===== src/rtl/oddr_tx_serializer_if.sv =====
// Word handshake between the transmit framing logic and the ODDR serializer.
interface oddr_tx_serializer_if #(
  parameter int WIDTH = 8
);
  logic             IN_VALID;
  logic [WIDTH-1:0] IN_DATA;
  logic             IN_LAST;
  logic             IN_READY;

  modport master (output IN_VALID, output IN_DATA, output IN_LAST, input IN_READY);
  modport slave  (input IN_VALID, input IN_DATA, input IN_LAST, output IN_READY);
endinterface


===== src/rtl/oddr_tx_serializer.sv =====
// Word-to-DDR scheduler: turns WIDTH-bit words into two bits per clock for
// one ODDR primitive. It also owns CE/R/S so the pad idles at IDLE_LEVEL
// between bursts. Every ODDR-facing output comes straight from a flop.
module oddr_tx_serializer #(
  parameter int   WIDTH      = 8,
  parameter logic IDLE_LEVEL = 1'b0,
  parameter int   GAP_CYCLES = 4,
  parameter bit   MSB_FIRST  = 1'b1
) (
  input  logic                  C,
  input  logic                  R_N,
  input  logic                  EN,
  oddr_tx_serializer_if.slave   in_if,
  output logic                  D1,
  output logic                  D2,
  output logic                  CE_OUT,
  output logic                  R_OUT,
  output logic                  S_OUT,
  output logic                  BUSY,
  output logic                  UNDERRUN
);

  localparam int N   = WIDTH / 2;
  localparam int CW  = (N > 1) ? $clog2(N) : 1;
  localparam int SHW = (WIDTH > 2) ? WIDTH - 2 : 1;
  localparam int GW  = (GAP_CYCLES > 0) ? $clog2(GAP_CYCLES + 1) : 1;
  localparam logic [CW-1:0] CNT_MAX = CW'(N - 1);

  typedef enum logic [1:0] {
    ST_IDLE  = 2'd0,
    ST_SHIFT = 2'd1,
    ST_GAP   = 2'd2
  } state_t;

  state_t           state_q, state_d;
  logic [CW-1:0]    cnt_q, cnt_d;
  logic [SHW-1:0]   shreg_q, shreg_d;
  logic             last_q, last_d;
  logic [GW-1:0]    gap_q, gap_d;
  logic             d1_q, d1_d, d2_q, d2_d;
  logic             ce_q, ce_d, r_q, r_d, s_q, s_d;
  logic             underrun_q, underrun_d;

  logic             in_ready;
  logic             accept;
  logic [WIDTH-1:0] word_ord;     // word reordered so the first bit in time is the MSB
  logic [SHW-1:0]   shreg_load;   // remainder after the first pair
  logic [SHW-1:0]   shreg_shift;  // shift register after popping one pair
  logic [1:0]       next_pair;    // {D1, D2} for the following cycle

  genvar gi;
  for (gi = 0; gi < WIDTH; gi++) begin : g_order
    if (MSB_FIRST) begin : g_msb
      assign word_ord[gi] = in_if.IN_DATA[gi];
    end else begin : g_lsb
      assign word_ord[gi] = in_if.IN_DATA[WIDTH-1-gi];
    end
  end

  // A 2-bit word has no remainder, so the shift register is a dummy there.
  if (WIDTH > 2) begin : g_sh
    assign shreg_load = word_ord[WIDTH-3:0];
    assign next_pair  = shreg_q[SHW-1 -: 2];
    if (WIDTH > 4) begin : g_wide
      assign shreg_shift = {shreg_q[SHW-3:0], 2'b00};
    end else begin : g_narrow
      assign shreg_shift = '0;
    end
  end else begin : g_nosh
    assign shreg_load  = '0;
    assign next_pair   = {2{IDLE_LEVEL}};
    assign shreg_shift = shreg_q;
  end

  // Ready: idle takes a word whenever enabled; a running burst only on its final pair.
  always_comb begin
    in_ready = 1'b0;
    case (state_q)
      ST_IDLE:  in_ready = EN;
      ST_SHIFT: in_ready = (cnt_q == CNT_MAX) && !last_q && EN;
      default:  in_ready = 1'b0;
    endcase
  end

  assign in_if.IN_READY = in_ready && R_N;
  assign accept         = in_if.IN_VALID && in_ready;

  // Next-state and next-output computation for the IDLE/SHIFT/GAP scheduler.
  always_comb begin
    state_d    = state_q;
    cnt_d      = cnt_q;
    shreg_d    = shreg_q;
    last_d     = last_q;
    gap_d      = gap_q;
    d1_d       = d1_q;
    d2_d       = d2_q;
    ce_d       = ce_q;
    r_d        = r_q;
    s_d        = s_q;
    underrun_d = 1'b0;

    if (accept) begin
      state_d = ST_SHIFT;
      cnt_d   = '0;
      d1_d    = word_ord[WIDTH-1];
      d2_d    = word_ord[WIDTH-2];
      shreg_d = shreg_load;
      last_d  = in_if.IN_LAST;
      ce_d    = 1'b1;
      r_d     = 1'b0;
      s_d     = 1'b0;
    end else begin
      case (state_q)
        ST_SHIFT: begin
          if (cnt_q != CNT_MAX) begin
            cnt_d   = cnt_q + CW'(1);
            d1_d    = next_pair[1];
            d2_d    = next_pair[0];
            shreg_d = shreg_shift;
          end else begin
            // Starved only if the framer still owed us a word and was allowed to send it.
            underrun_d = !last_q && EN;
            d1_d       = IDLE_LEVEL;
            d2_d       = IDLE_LEVEL;
            ce_d       = 1'b0;
            r_d        = !IDLE_LEVEL;
            s_d        = IDLE_LEVEL;
            if (GAP_CYCLES == 0) begin
              state_d = ST_IDLE;
            end else begin
              state_d = ST_GAP;
              gap_d   = GW'(GAP_CYCLES);
            end
          end
        end
        ST_GAP: begin
          if (gap_q <= GW'(1)) begin
            state_d = ST_IDLE;
            gap_d   = '0;
          end else begin
            gap_d = gap_q - GW'(1);
          end
        end
        default: begin
          state_d = ST_IDLE;
        end
      endcase
    end
  end

  // State and output flops; reset forces the pad to its idle drive immediately.
  always_ff @(posedge C or negedge R_N) begin
    if (!R_N) begin
      state_q    <= ST_IDLE;
      cnt_q      <= '0;
      shreg_q    <= '0;
      last_q     <= 1'b0;
      gap_q      <= '0;
      d1_q       <= IDLE_LEVEL;
      d2_q       <= IDLE_LEVEL;
      ce_q       <= 1'b0;
      r_q        <= !IDLE_LEVEL;
      s_q        <= IDLE_LEVEL;
      underrun_q <= 1'b0;
    end else begin
      state_q    <= state_d;
      cnt_q      <= cnt_d;
      shreg_q    <= shreg_d;
      last_q     <= last_d;
      gap_q      <= gap_d;
      d1_q       <= d1_d;
      d2_q       <= d2_d;
      ce_q       <= ce_d;
      r_q        <= r_d;
      s_q        <= s_d;
      underrun_q <= underrun_d;
    end
  end

  assign D1       = d1_q;
  assign D2       = d2_q;
  assign CE_OUT   = ce_q;
  assign R_OUT    = r_q;
  assign S_OUT    = s_q;
  assign BUSY     = (state_q != ST_IDLE);
  assign UNDERRUN = underrun_q;

endmodule

===== src/flat_wrapper.sv =====
// flat-port wrapper written by rule: the top's interface ports become plain ports
module oddr_tx_serializer_flat 
#(
  parameter int   WIDTH      = 8,
  parameter logic IDLE_LEVEL = 1'b0,
  parameter int   GAP_CYCLES = 4,
  parameter bit   MSB_FIRST  = 1'b1
)
  (C, R_N, EN, D1, D2, CE_OUT, R_OUT, S_OUT, BUSY, UNDERRUN, in_if_IN_VALID, in_if_IN_DATA, in_if_IN_LAST, in_if_IN_READY);
  oddr_tx_serializer_if #(.WIDTH(WIDTH)) in_if_i ();
  input  logic C;
  input  logic R_N;
  input  logic EN;
  output logic D1;
  output logic D2;
  output logic CE_OUT;
  output logic R_OUT;
  output logic S_OUT;
  output logic BUSY;
  output logic UNDERRUN;
  input wire logic [$bits(in_if_i.IN_VALID)-1:0] in_if_IN_VALID;
  input wire logic [$bits(in_if_i.IN_DATA)-1:0] in_if_IN_DATA;
  input wire logic [$bits(in_if_i.IN_LAST)-1:0] in_if_IN_LAST;
  output wire logic [$bits(in_if_i.IN_READY)-1:0] in_if_IN_READY;
  assign in_if_i.IN_VALID = in_if_IN_VALID;
  assign in_if_i.IN_DATA = in_if_IN_DATA;
  assign in_if_i.IN_LAST = in_if_IN_LAST;
  assign in_if_IN_READY = in_if_i.IN_READY;
  oddr_tx_serializer #(.WIDTH(WIDTH), .IDLE_LEVEL(IDLE_LEVEL), .GAP_CYCLES(GAP_CYCLES), .MSB_FIRST(MSB_FIRST)) u_core (.C(C), .R_N(R_N), .EN(EN), .in_if(in_if_i), .D1(D1), .D2(D2), .CE_OUT(CE_OUT), .R_OUT(R_OUT), .S_OUT(S_OUT), .BUSY(BUSY), .UNDERRUN(UNDERRUN));
endmodule

===== config.mk =====
export PLATFORM = ihp-sg13g2
export DESIGN_NAME = oddr_tx_serializer_flat
export DESIGN_NICKNAME = d
export VERILOG_FILES = /design/src/rtl/oddr_tx_serializer_if.sv /design/src/rtl/oddr_tx_serializer.sv /design/src/flat_wrapper.sv
export SDC_FILE = /design/constraint.sdc
export NUM_CORES = 1
export LEC_CHECK = 0
export ABC_AREA = 1
export BUFFER_PORTS_ARGS = -buffer_cell sg13g2_buf_2
export CORE_AREA = 20 20 83 86
export DETAILED_ROUTE_END_ITERATION = 10
export DIE_AREA = 0 0 103 106
export PLACE_DENSITY = 0.75
export SYNTH_ARGS = -nofsm -noshare
export SYNTH_HDL_FRONTEND = slang
export SYNTH_SLANG_ARGS = --single-unit

===== constraint.sdc =====
create_clock -name C -period 1.5 [get_ports C]
set_clock_uncertainty 0.1 [all_clocks]
set_input_delay 0.45 -clock C [delete_from_list [all_inputs] [get_ports C]]
set_output_delay 0.45 -clock C [all_outputs]
set_load 0.01 [all_outputs]

==> metrics.md, run 1 <==
| Metric | Value |
|---|---|
| Critical path fanouts, max | 2 |
| Final Hold Fails | 0 |
| H-tree Lvls | 2 |
| Setup TNS | 0 ps |
| Status | finished, final reports clean |
| Power Density | 933 nW/um^2 |
| FF-to-FF setup slack | 370 ps |
| Routed len/inst | 21.4 um |
| Die Ht | 106 um |
| Largest net degree at the start of global routing | 9 |
| Post-synth top area share | 55.9% |
| Yosys reg bits | 19 |
| CTS tree | done |
| Share of cells above drive strength 1 | 28.1% |
| Metal4 Routed Length | 57 um |
| Yosys cell types | 19 |
| Synth area leader | dfrbpq_1 |
| Cell leakage power | 121 nW |
| Peak supply drop | 5.03 mV |
| Row Count | 16 |
| Final net count | 149 |
| Vias | 701 |
| GP Congestion | 0.492 |
| Pins Over Slew Limit | 0 |
| Hold WC Path Type | register to register |
| Drt via density | 5.19 |
| MaxCap Viol Count | 0 |
| Initial core utilization | 44.1% |
| Port bufs | 19 |
| RSZ-0062 raised after global routing | no |
| First-pass GRT wire length | 4510 um |
| Clock latency on the worst-skew pair | 190 ps |
| Pre-CTS setup slack | 48.6 ps |
| Diodes inserted | 0 |
| WL final | 2890 um |
| Fin crit share | 96.1% |
| Most frequent cells in the layout | buf_2, nand2_1, dfrbpq_1 |
| Cell Area, Synth | 1660 sq um |
| Max clock buf depth | 2 |
| DRC | 0 |
| Antenna violations before repair | 0 |
| Drt initial violations | 25 |
| Worst Path Required | 950 ps |
| Chip Width | 103 um |
| DRT antenna net count | 0 |
| Router iterations before antenna repair | 4 |
| Measured slew at the worst slew-check pin | 233 ps |
| Die area | 10900 sq um |
| Max Freq | 694 MHz |
| Layout area overhead | 15.6% |
| Syn_area_per_cell | 16.0 sq um |
| WL Metal3 | 1120 um |
| DP HPWL | 2210 um |
| Post-Syn Nets | 117 |
| Commonest non-fill, non-tap cell in the layout | buf_2 |
| Area contributors post-synth | dfrbpq_1, nand2_1, nand3_1 |
| WL Metal2 | 1710 um |
| CTS Root Cell | buf_2 |
| Max-fanout violation count | 0 |
| Fin worst setup slack | 58.3 ps |
| Arr. time, crit path | 890 ps |
| Worst-path clk slew | 60 ps |
| Cts-stage hold buffer count | 0 |
| Post-Syn Instances | 104 |
| Critical path type | primary input to output port |
| Core ar. | 3770 sq um |
| Vias in the first global route | 736 |
| Rel. slew slack | 90.7% |
| Crit end category | output port |
| Tap Count | 0 |
| Total CTS buffers | 5 |
| # IOs | 21 |
| YS warnings | 1 |
| Final setup fails | 0 |
| GR Overflow Total | 0 |
| Placed inst area | 1850 sq um |
| Finished layout cell area | 1920 sq um |
| Clock sink count | 19 |
| Worst Setup Start Kind | primary input |
| Seq/Total Area, Yosys | 55.9% |
| Tot GR Track Use | 3.99% |
| Period minus WS final | 1440 ps |
sequential cells by signal (all words and copies together), names as in the netlist:
| name | count |
|---|---|
| u_core.shreg_q | 6 |
| u_core.gap_q | 3 |
| u_core.cnt_q | 2 |
| u_core.state_q | 2 |
| u_core.CE_OUT | 1 |
| u_core.D1 | 1 |
| u_core.D2 | 1 |
| u_core.R_OUT | 1 |
| u_core.UNDERRUN | 1 |
| u_core.last_q | 1 |
cell type report:
cell class,instances,area [sq um]
flip-flops and latches,19,933
tie cells,1,7.26
clock inverters,1,5.44
repair buffers,28,240
inverters,9,54.4
multi-input cells,72,639
fillers,238,1850
clock buffers,5,45.4
per-layer routing:
metal	GRT usage [%]	part of all wire, %
Metal5	0	0
Metal4	0	2.0
Metal3	6.19	39
Metal2	10.4	59
report_power, final:
part,internal [mW],switching (mW)
clock,0.0683,0.107
combinational,0.237,0.302
sequential,0.995,0.0847
total,1.30,0.494
stage by stage:
step	hold slack (ps)	util, %	instances	total power, mW
2_1_floorplan	167	-	104	1.45
4_1_cts	202	50.6	134	1.80
6_report	205	51.0	135	1.79
3_5_place_dp	186	49.1	127	1.61
3_3_place_gp	180	49.1	127	1.59
5_1_grt	226	51.0	135	1.90
critical path: stages:
cell and delay (ps):
buf_2 60, nor2b_1 110, nand2_2 70, nand2_2 40, and2_1 80, buf_2 80
cell families after synthesis:
| group | after synthesis | share of synthesized area, % |
|---|---|---|
| AOI/OAI and AO/OA | 13 | 7.52 |
| other | 1 | 0.436 |
| buffers and inverters | 12 | 5.45 |
| and+or+nand+nor | 58 | 29.8 |
| xor gates and xnor gates | 1 | 0.872 |
| DFF | 19 | 55.9 |
path summary, 6_finish.rpt:
kind	from	to	cells after the start
setup / recovery	EN	in_if_IN_READY	6
hold / removal	u_core.shreg_q[5]	u_core.shreg_q[5]	2
setup reg to reg	u_core.state_q[1]	u_core.shreg_q[4]	10
hold reg to reg	u_core.shreg_q[5]	u_core.shreg_q[5]	2
max in group asynchronous	R_N	u_core.state_q[0]	2
min in group asynchronous	R_N	u_core.CE_OUT	1
what timing repair did:
item | CTS | global route
endpoints found under the setup margin | 1 | 1
pin swaps | 1 | 1
setup buffers | 1 | 1
gates resized for setup | 0 | 2
cells in the mapped netlist:
cell      instances
nor2_1            6
xnor2_1           1
a21o_1            2
nand2_2           6
nand3_1           8
nand2b_1          1
inv_1             8
inv_4             1
nor2b_2           3
buf_4             2
dfrbpq_1         19
nor2b_1           8
nor2_2            1
and2_1            1
nand2_1          24
o21ai_1           5
tielo             1
buf_1             1
a21oi_1           6
Power figures use the tool's default switching activity.
==> run 2, diff against run 1 <==
CAP_MARGIN = 20   (was not set)
PLACE_DENSITY = 0.77   (was 0.75)
clock period = 1.24 ns   (was 1.5 ns; I/O delays follow)
==> run 2 against run 1 <==
Compared with the run above:
- the flow now finishes with violations (negative setup slack)
- global-route usage up 0.058 points
- highest routed layer unchanged
- non-clock buffer count up 16
- critical endpoint unchanged
- register-to-register slack worse by 320 ps
- clock-buffer cell count unchanged
==> metrics.md, run 2 (synthesis results as in run 1) <==
| Metric | Value |
|---|---|
| Setup TNS | -49.9 ps (-49.9 ps) |
| Top flop regs | u_core.shreg_q (6), u_core.gap_q (3) |
| Crit end category | output port |
| H-tree Lvls | 2 (unchanged) |
| Cts-stage hold buffer count | 0 (unchanged) |
| Arr. time, crit path | 820 ps (-70 ps) |
| Final setup fails | 1 (+1) |
| Status | finished, violations left |
| Metal4 Routed Length | 41 um (-28%) |
| Hold Slack | 201 ps (-3.52 ps) |
| Core ar. | 3770 sq um (unchanged) |
| Rel. slew slack | 94.8% (+4.1 points) |
| Port bufs | 19 (unchanged) |
| Crit-path cells | inv_4 -> buf_1 -> nand3_1 -> nand2_2 -> and2_1 -> buf_2 |
| Post-Place Cells | 131 (+3.1%) |
| Period minus WS final | 1290 ps |
| CTS tree | done |
| Fill count | 223 (-6.3%) |
| Worst Setup Start Kind | register |
| MaxCap Viol Count | 0 (unchanged) |
| Peak supply drop | 10.5 mV (+110%) |
| Die area | 10900 sq um (unchanged) |
| Crit-path max cell delay | 210 ps (+100 ps) |
| Routed len/inst | 19.1 um (-11%) |
| Diodes inserted | 0 (unchanged) |
| Initial core utilization | 44.1% (unchanged) |
| Max Freq | 775 MHz |
| Worst-path clk slew | 60 ps (about the same) |
| Max clock buf depth | 2 (unchanged) |
| Clock latency on the worst-skew pair | 190 ps (about the same) |
| Row Count | 16 (unchanged) |
| Layout area overhead | 25.8% |
| Router iterations before antenna repair | 4 (unchanged) |
| Clock sink count | 19 (unchanged) |
| Pre-CTS setup slack | -62.5 ps (-111 ps) |
| Tap Count | 0 (unchanged) |
| Measured slew at the worst slew-check pin | 130 ps (-102 ps) |
| WL Metal3 | 1360 um (+21%) |
| Fin worst setup slack | -49.9 ps (-108 ps) |
| Largest net degree at the start of global routing | 9 (unchanged) |
| Hold WC Path Type | primary input to register |
| WL Metal2 | 1480 um (-14%) |
| Share of cells above drive strength 1 | 33.1% (+5.0 points) |
| # IOs | 21 (unchanged) |
| Critical path type | register to output port |
| RSZ-0062 raised after global routing | yes |
| WL final | 2880 um (-0.24%) |
| Critical path fanouts, max | 3 (+1) |
| Vias | 787 (+12%) |
| Worst Path Required | 770 ps (-180 ps) |
| Failing checks | negative setup slack |
| DP HPWL | 2160 um (-2.1%) |
| Tot GR Track Use | 4.05% (+0.058 points) |
| Cell leakage power | 116 nW (-4.3%) |
| Crit-path slowest cell | dfrbpq_2 |
| DRT antenna net count | 0 (unchanged) |
| Most frequent cells in the layout | buf_2, nand2_1, buf_1 |
| Fin crit share | 104% |
| Drt initial violations | 37 (+48%) |
| Post-route insts no fill | 151 (+12%) |
| Commonest non-fill, non-tap cell in the layout | buf_2 |
| Total CTS buffers | 5 (unchanged) |
| Drt via density | 5.21 (+0.37%) |
| Final Hold Fails | 0 (unchanged) |
| GR Overflow Total | 0 (unchanged) |
| Antenna violations before repair | 0 (unchanged) |
| Tot Pwr | 2.32 mW (+29%) |
| Fin util | 55.5% (+4.5 points) |
| Largest Register | u_core.shreg_q |
| Finished layout cell area | 2090 sq um (+8.9%) |
| Max reg flops | 6 (unchanged) |
| Final net count | 165 (+11%) |
| Chip Width | 103 um (unchanged) |
| Die Ht | 106 um (unchanged) |
| Pins Over Slew Limit | 0 (unchanged) |
| Max-fanout violation count | 0 (unchanged) |
| GP Congestion | 0.492 (+0.10%) |
| CTS Root Cell | buf_2 |
| Vias in the first global route | 809 (+9.9%) |
| First-pass GRT wire length | 4810 um (+6.7%) |
| Power Density | 1110 nW/um^2 (+19%) |
| Placed inst area | 1890 sq um (+1.9%) |
| DRC | 0 (unchanged) |
## run 2: layout make-up
| type | count | area, sq um | share of cell area, % |
|---|---|---|---|
| clock buffers | 5 | 45.4 | 2.17 |
| clock inverters | 1 | 5.44 | 0.260 |
| inverters | 9 | 56.2 | 2.69 |
| multi-input cells | 72 | 646 | 30.8 |
| flip-flops and latches | 19 | 938 | 44.8 |
| tie cells | 1 | 7.26 | 0.347 |
| repair buffers | 44 | 396 | 18.9 |
## run 2: final timing paths
path                                         from                end  slack (ps)  cells after the start
worst min register to register    u_core.cnt_q[1]    u_core.cnt_q[1]         200                      2
worst max register to register  u_core.state_q[1]          u_core.D2          50                     11
min in group asynchronous                     R_N    u_core.UNDERRUN         420                      2
max in group asynchronous                     R_N  u_core.shreg_q[0]         420                      3
worst max-delay path            u_core.state_q[1]     in_if_IN_READY         -50                      6
worst min-delay path               in_if_IN_VALID    u_core.UNDERRUN         200                      2
## run 2: per-layer routing
metal   vias up  share of wire [%]  global-route usage [%]
Metal1      431                  -                       -
Metal4        0                1.4                       0
Metal3       17                 47                    6.68
Metal5        -                  0                       0
Metal2      339                 51                    9.98
## run 2: where the power goes
group / switching [mW] / internal (mW)
Clock: 0.130 / 0.0825
Sequential: 0.0968 / 1.21
Combinational: 0.407 / 0.386
## run 2: critical path, delay by kind of cell (launching register included)
family,cells,cell delay (ps)
buffers and inverters,3,180
and+or+nand+nor,3,240
DFF,1,210
## run 2: repair_timing
action | in CTS | in global routing
gates resized for setup | 3 | 10
pin swaps | 1 | 3
setup buffers | 4 | 10
setup endpoints to repair | 1 | 3
==> run 3, diff against run 2 <==
SETUP_SLACK_MARGIN = 0.5   (was not set)
==> run 3 against run 2 <==
Compared with the run above:
- the flow still finishes with violations (negative setup slack)
- sequential share of layout area is 9.0 points lower
- via count is 27% higher
- core utilization is 14 points higher
- clock power is 18% higher
- combinational power is 82% higher
==> metrics.md, run 3 (synthesis results as in run 1) <==
| Metric | Value |
|---|---|
| Arr. time, crit path | 1380 ps (+560 ps) |
| Critical path type | register to register |
| Clock latency on the worst-skew pair | 200 ps (about the same) |
| # IOs | 21 (unchanged) |
| Tot Pwr | 3.04 mW (+31%) |
| Max clock buf depth | 2 (unchanged) |
| Top flop regs | u_core.shreg_q (6), u_core.gap_q (3) |
| Max-fanout violation count | 0 (unchanged) |
| FF-to-FF setup slack | -150 ps (-200 ps) |
| Commonest non-fill, non-tap cell in the layout | buf_1 |
| Largest Register | u_core.shreg_q |
| Fin crit share | 112% (+8.2 points) |
| Worst Setup SP | u_core.state_q[1] |
| Crit-path slowest cell | dfrbpq_2 |
| Crit-path max cell delay | 210 ps (about the same) |
| Drt initial violations | 122 (+230%) |
| DP HPWL | 2290 um (+6.1%) |
| Total CTS buffers | 5 (unchanged) |
| Period minus WS final | 1390 ps (+101 ps) |
| Vias in the first global route | 851 (+5.2%) |
| Die Ht | 106 um (unchanged) |
| Max Freq | 719 MHz (-7.3%) |
| Cts-stage hold buffer count | 0 (unchanged) |
| Tot GR Track Use | 5.23% (+1.2 points) |
| Post-route insts no fill | 178 (+18%) |
| Routed len/inst | 26.7 um (+40%) |
| Fin util | 69.2% (+14 points) |
| Measured slew at the worst slew-check pin | 188 ps (+57.8 ps) |
| Vias | 1001 (+27%) |
| Tap Count | 0 (unchanged) |
| CTS tree | done |
| Crit-path cells | inv_4 -> nand2_2 -> buf_1 -> buf_1 -> buf_1 -> buf_1 -> buf_2 -> buf_8 -> inv_8 -> nand2_2 -> buf_8 -> inv_8 -> nand2_2 -> nor2b_2 -> nand2_1 |
| Diodes inserted | 0 (unchanged) |
| Router iterations before antenna repair | 4 (unchanged) |
| Most frequent cells in the layout | buf_1, buf_2, nand2_2 |
| Failing checks | negative setup slack |
| Initial core utilization | 44.1% (unchanged) |
| Worst Reg-to-Reg Cells | 15 (+4) |
| DRC | 0 (unchanged) |
| MaxCap Viol Count | 0 (unchanged) |
| Setup TNS | -1650 ps (-1600 ps) |
| Reg2reg start | u_core.state_q[1] |
| First-pass GRT wire length | 5900 um (+23%) |
| GP Congestion | 0.509 (+3.4%) |
| Worst Path Required | 1230 ps (+460 ps) |
| RSZ-0062 raised after global routing | yes |
| WL final | 4750 um (+65%) |
| Crit end category | register |
| Max reg flops | 6 (unchanged) |
| DRT antenna net count | 0 (unchanged) |
| Core ar. | 3770 sq um (unchanged) |
| Clock sink count | 19 (unchanged) |
| Power Density | 1160 nW/um^2 (+5.1%) |
| Final setup fails | 20 (+19) |
| Worst R2R End | u_core.shreg_q[5] |
| Hold Slack | 197 ps (-4.36 ps) |
| Cell leakage power | 98.4 nW (-15%) |
| H-tree Lvls | 2 (unchanged) |
| Critical path endpoint | u_core.shreg_q[5] |
| Largest net degree at the start of global routing | 9 (unchanged) |
| GR Overflow Total | 0 (unchanged) |
| Top cell by count, worst path | buf_1 |
| Peak supply drop | 9.68 mV (-7.8%) |
| CP delay by family, top | buffers and inverters |
| Final net count | 190 (+15%) |
| Worst Setup Start Kind | register |
| Row Count | 16 (unchanged) |
| Fin worst setup slack | -151 ps (-101 ps) |
| Worst-path clk slew | 70 ps (about the same) |
| Port bufs | 19 (unchanged) |
| Status | finished, violations left |
| Antenna violations before repair | 0 (unchanged) |
| Share of cells above drive strength 1 | 46.6% (+14 points) |
| Critical path depth | 15 (+9) |
| Post-Place Cells | 132 (+0.76%) |
| Sum of buffers and inverters on the critical path | 10 (+7) |
| Drt via density | 5.62 (+7.9%) |
| Finished layout cell area | 2610 sq um (+25%) |
| Chip Width | 103 um (unchanged) |
| Hold WC Path Type | primary input to register |
| Placed inst area | 1930 sq um (+2.2%) |
| Die area | 10900 sq um (unchanged) |
| Critical path fanouts, max | 4 (+1) |
| Layout area overhead | 57.0% |
| CTS Root Cell | buf_2 |
| Pre-CTS setup slack | -38.9 ps (+23.5 ps) |
| Final Hold Fails | 0 (unchanged) |
| Pins Over Slew Limit | 0 (unchanged) |
| Rel. slew slack | 92.5% (-2.3 points) |
run 3: cell count changes in the layout (fill, tap and decap cells not counted), sizes merged:
cell / before / now
buf: 49 / 76
run 3: repair_timing:
item | 4_1_cts | 5_1_grt
gates resized for setup | 33 | 23
setup buffers | 22 | 16
pin swaps | 5 | 8
endpoints found under the setup margin | 32 | 32
run 3: power by group:
part | internal (mW) | total, mW | switching (mW)
clock network | 0.101 | 0.250 | 0.149
registers | 1.21 | 1.34 | 0.135
logic | 0.770 | 1.44 | 0.672
run 3: final cells by class:
cell class                      instances  area, sq um
Clock buffer                            7         59.9
Multi-Input combinational cell         72          728
Tie cell                                1         7.26
Fill cell                             168         1160
Clock inverter                          1         5.44
Inverter                                9         96.2
Sequential cell                        19          936
Timing Repair Buffer                   69          780
run 3: how the worst min path moves through the flow:
stage | start | end | slack (ps) | depth (start not counted)
global placement | u_core.shreg_q[4] | u_core.shreg_q[4] | 180 | 2
finish | in_if_IN_VALID | u_core.UNDERRUN | 200 | 2
global route | in_if_IN_VALID | u_core.UNDERRUN | 180 | 2
floorplan | u_core.cnt_q[1] | u_core.cnt_q[1] | 170 | 2
CTS | in_if_IN_VALID | u_core.UNDERRUN | 200 | 2
detailed placement | u_core.cnt_q[1] | u_core.cnt_q[1] | 190 | 2
run 3: worst register-to-register path, stage delays in order (launching register included):
cell and delay (ps):
dfrbpq_2 210, inv_4 30, nand2_2 60, buf_1 70
buf_1 70, buf_1 70, buf_1 70, buf_2 80
buf_8 80, inv_8 20, nand2_2 100, buf_8 120
inv_8 30, nand2_2 40, nor2b_2 90, nand2_1 40
run 3: routing by layer:
| metal | track usage, % | vias to the layer above | wire, um |
|---|---|---|---|
| Metal1 | - | 488 | - |
| Metal5 | 0 | - | 0 |
| Metal3 | 6.09 | 53 | 1590 |
| Metal4 | 0 | 0 | 329 |
| Metal2 | 16.5 | 460 | 2830 |
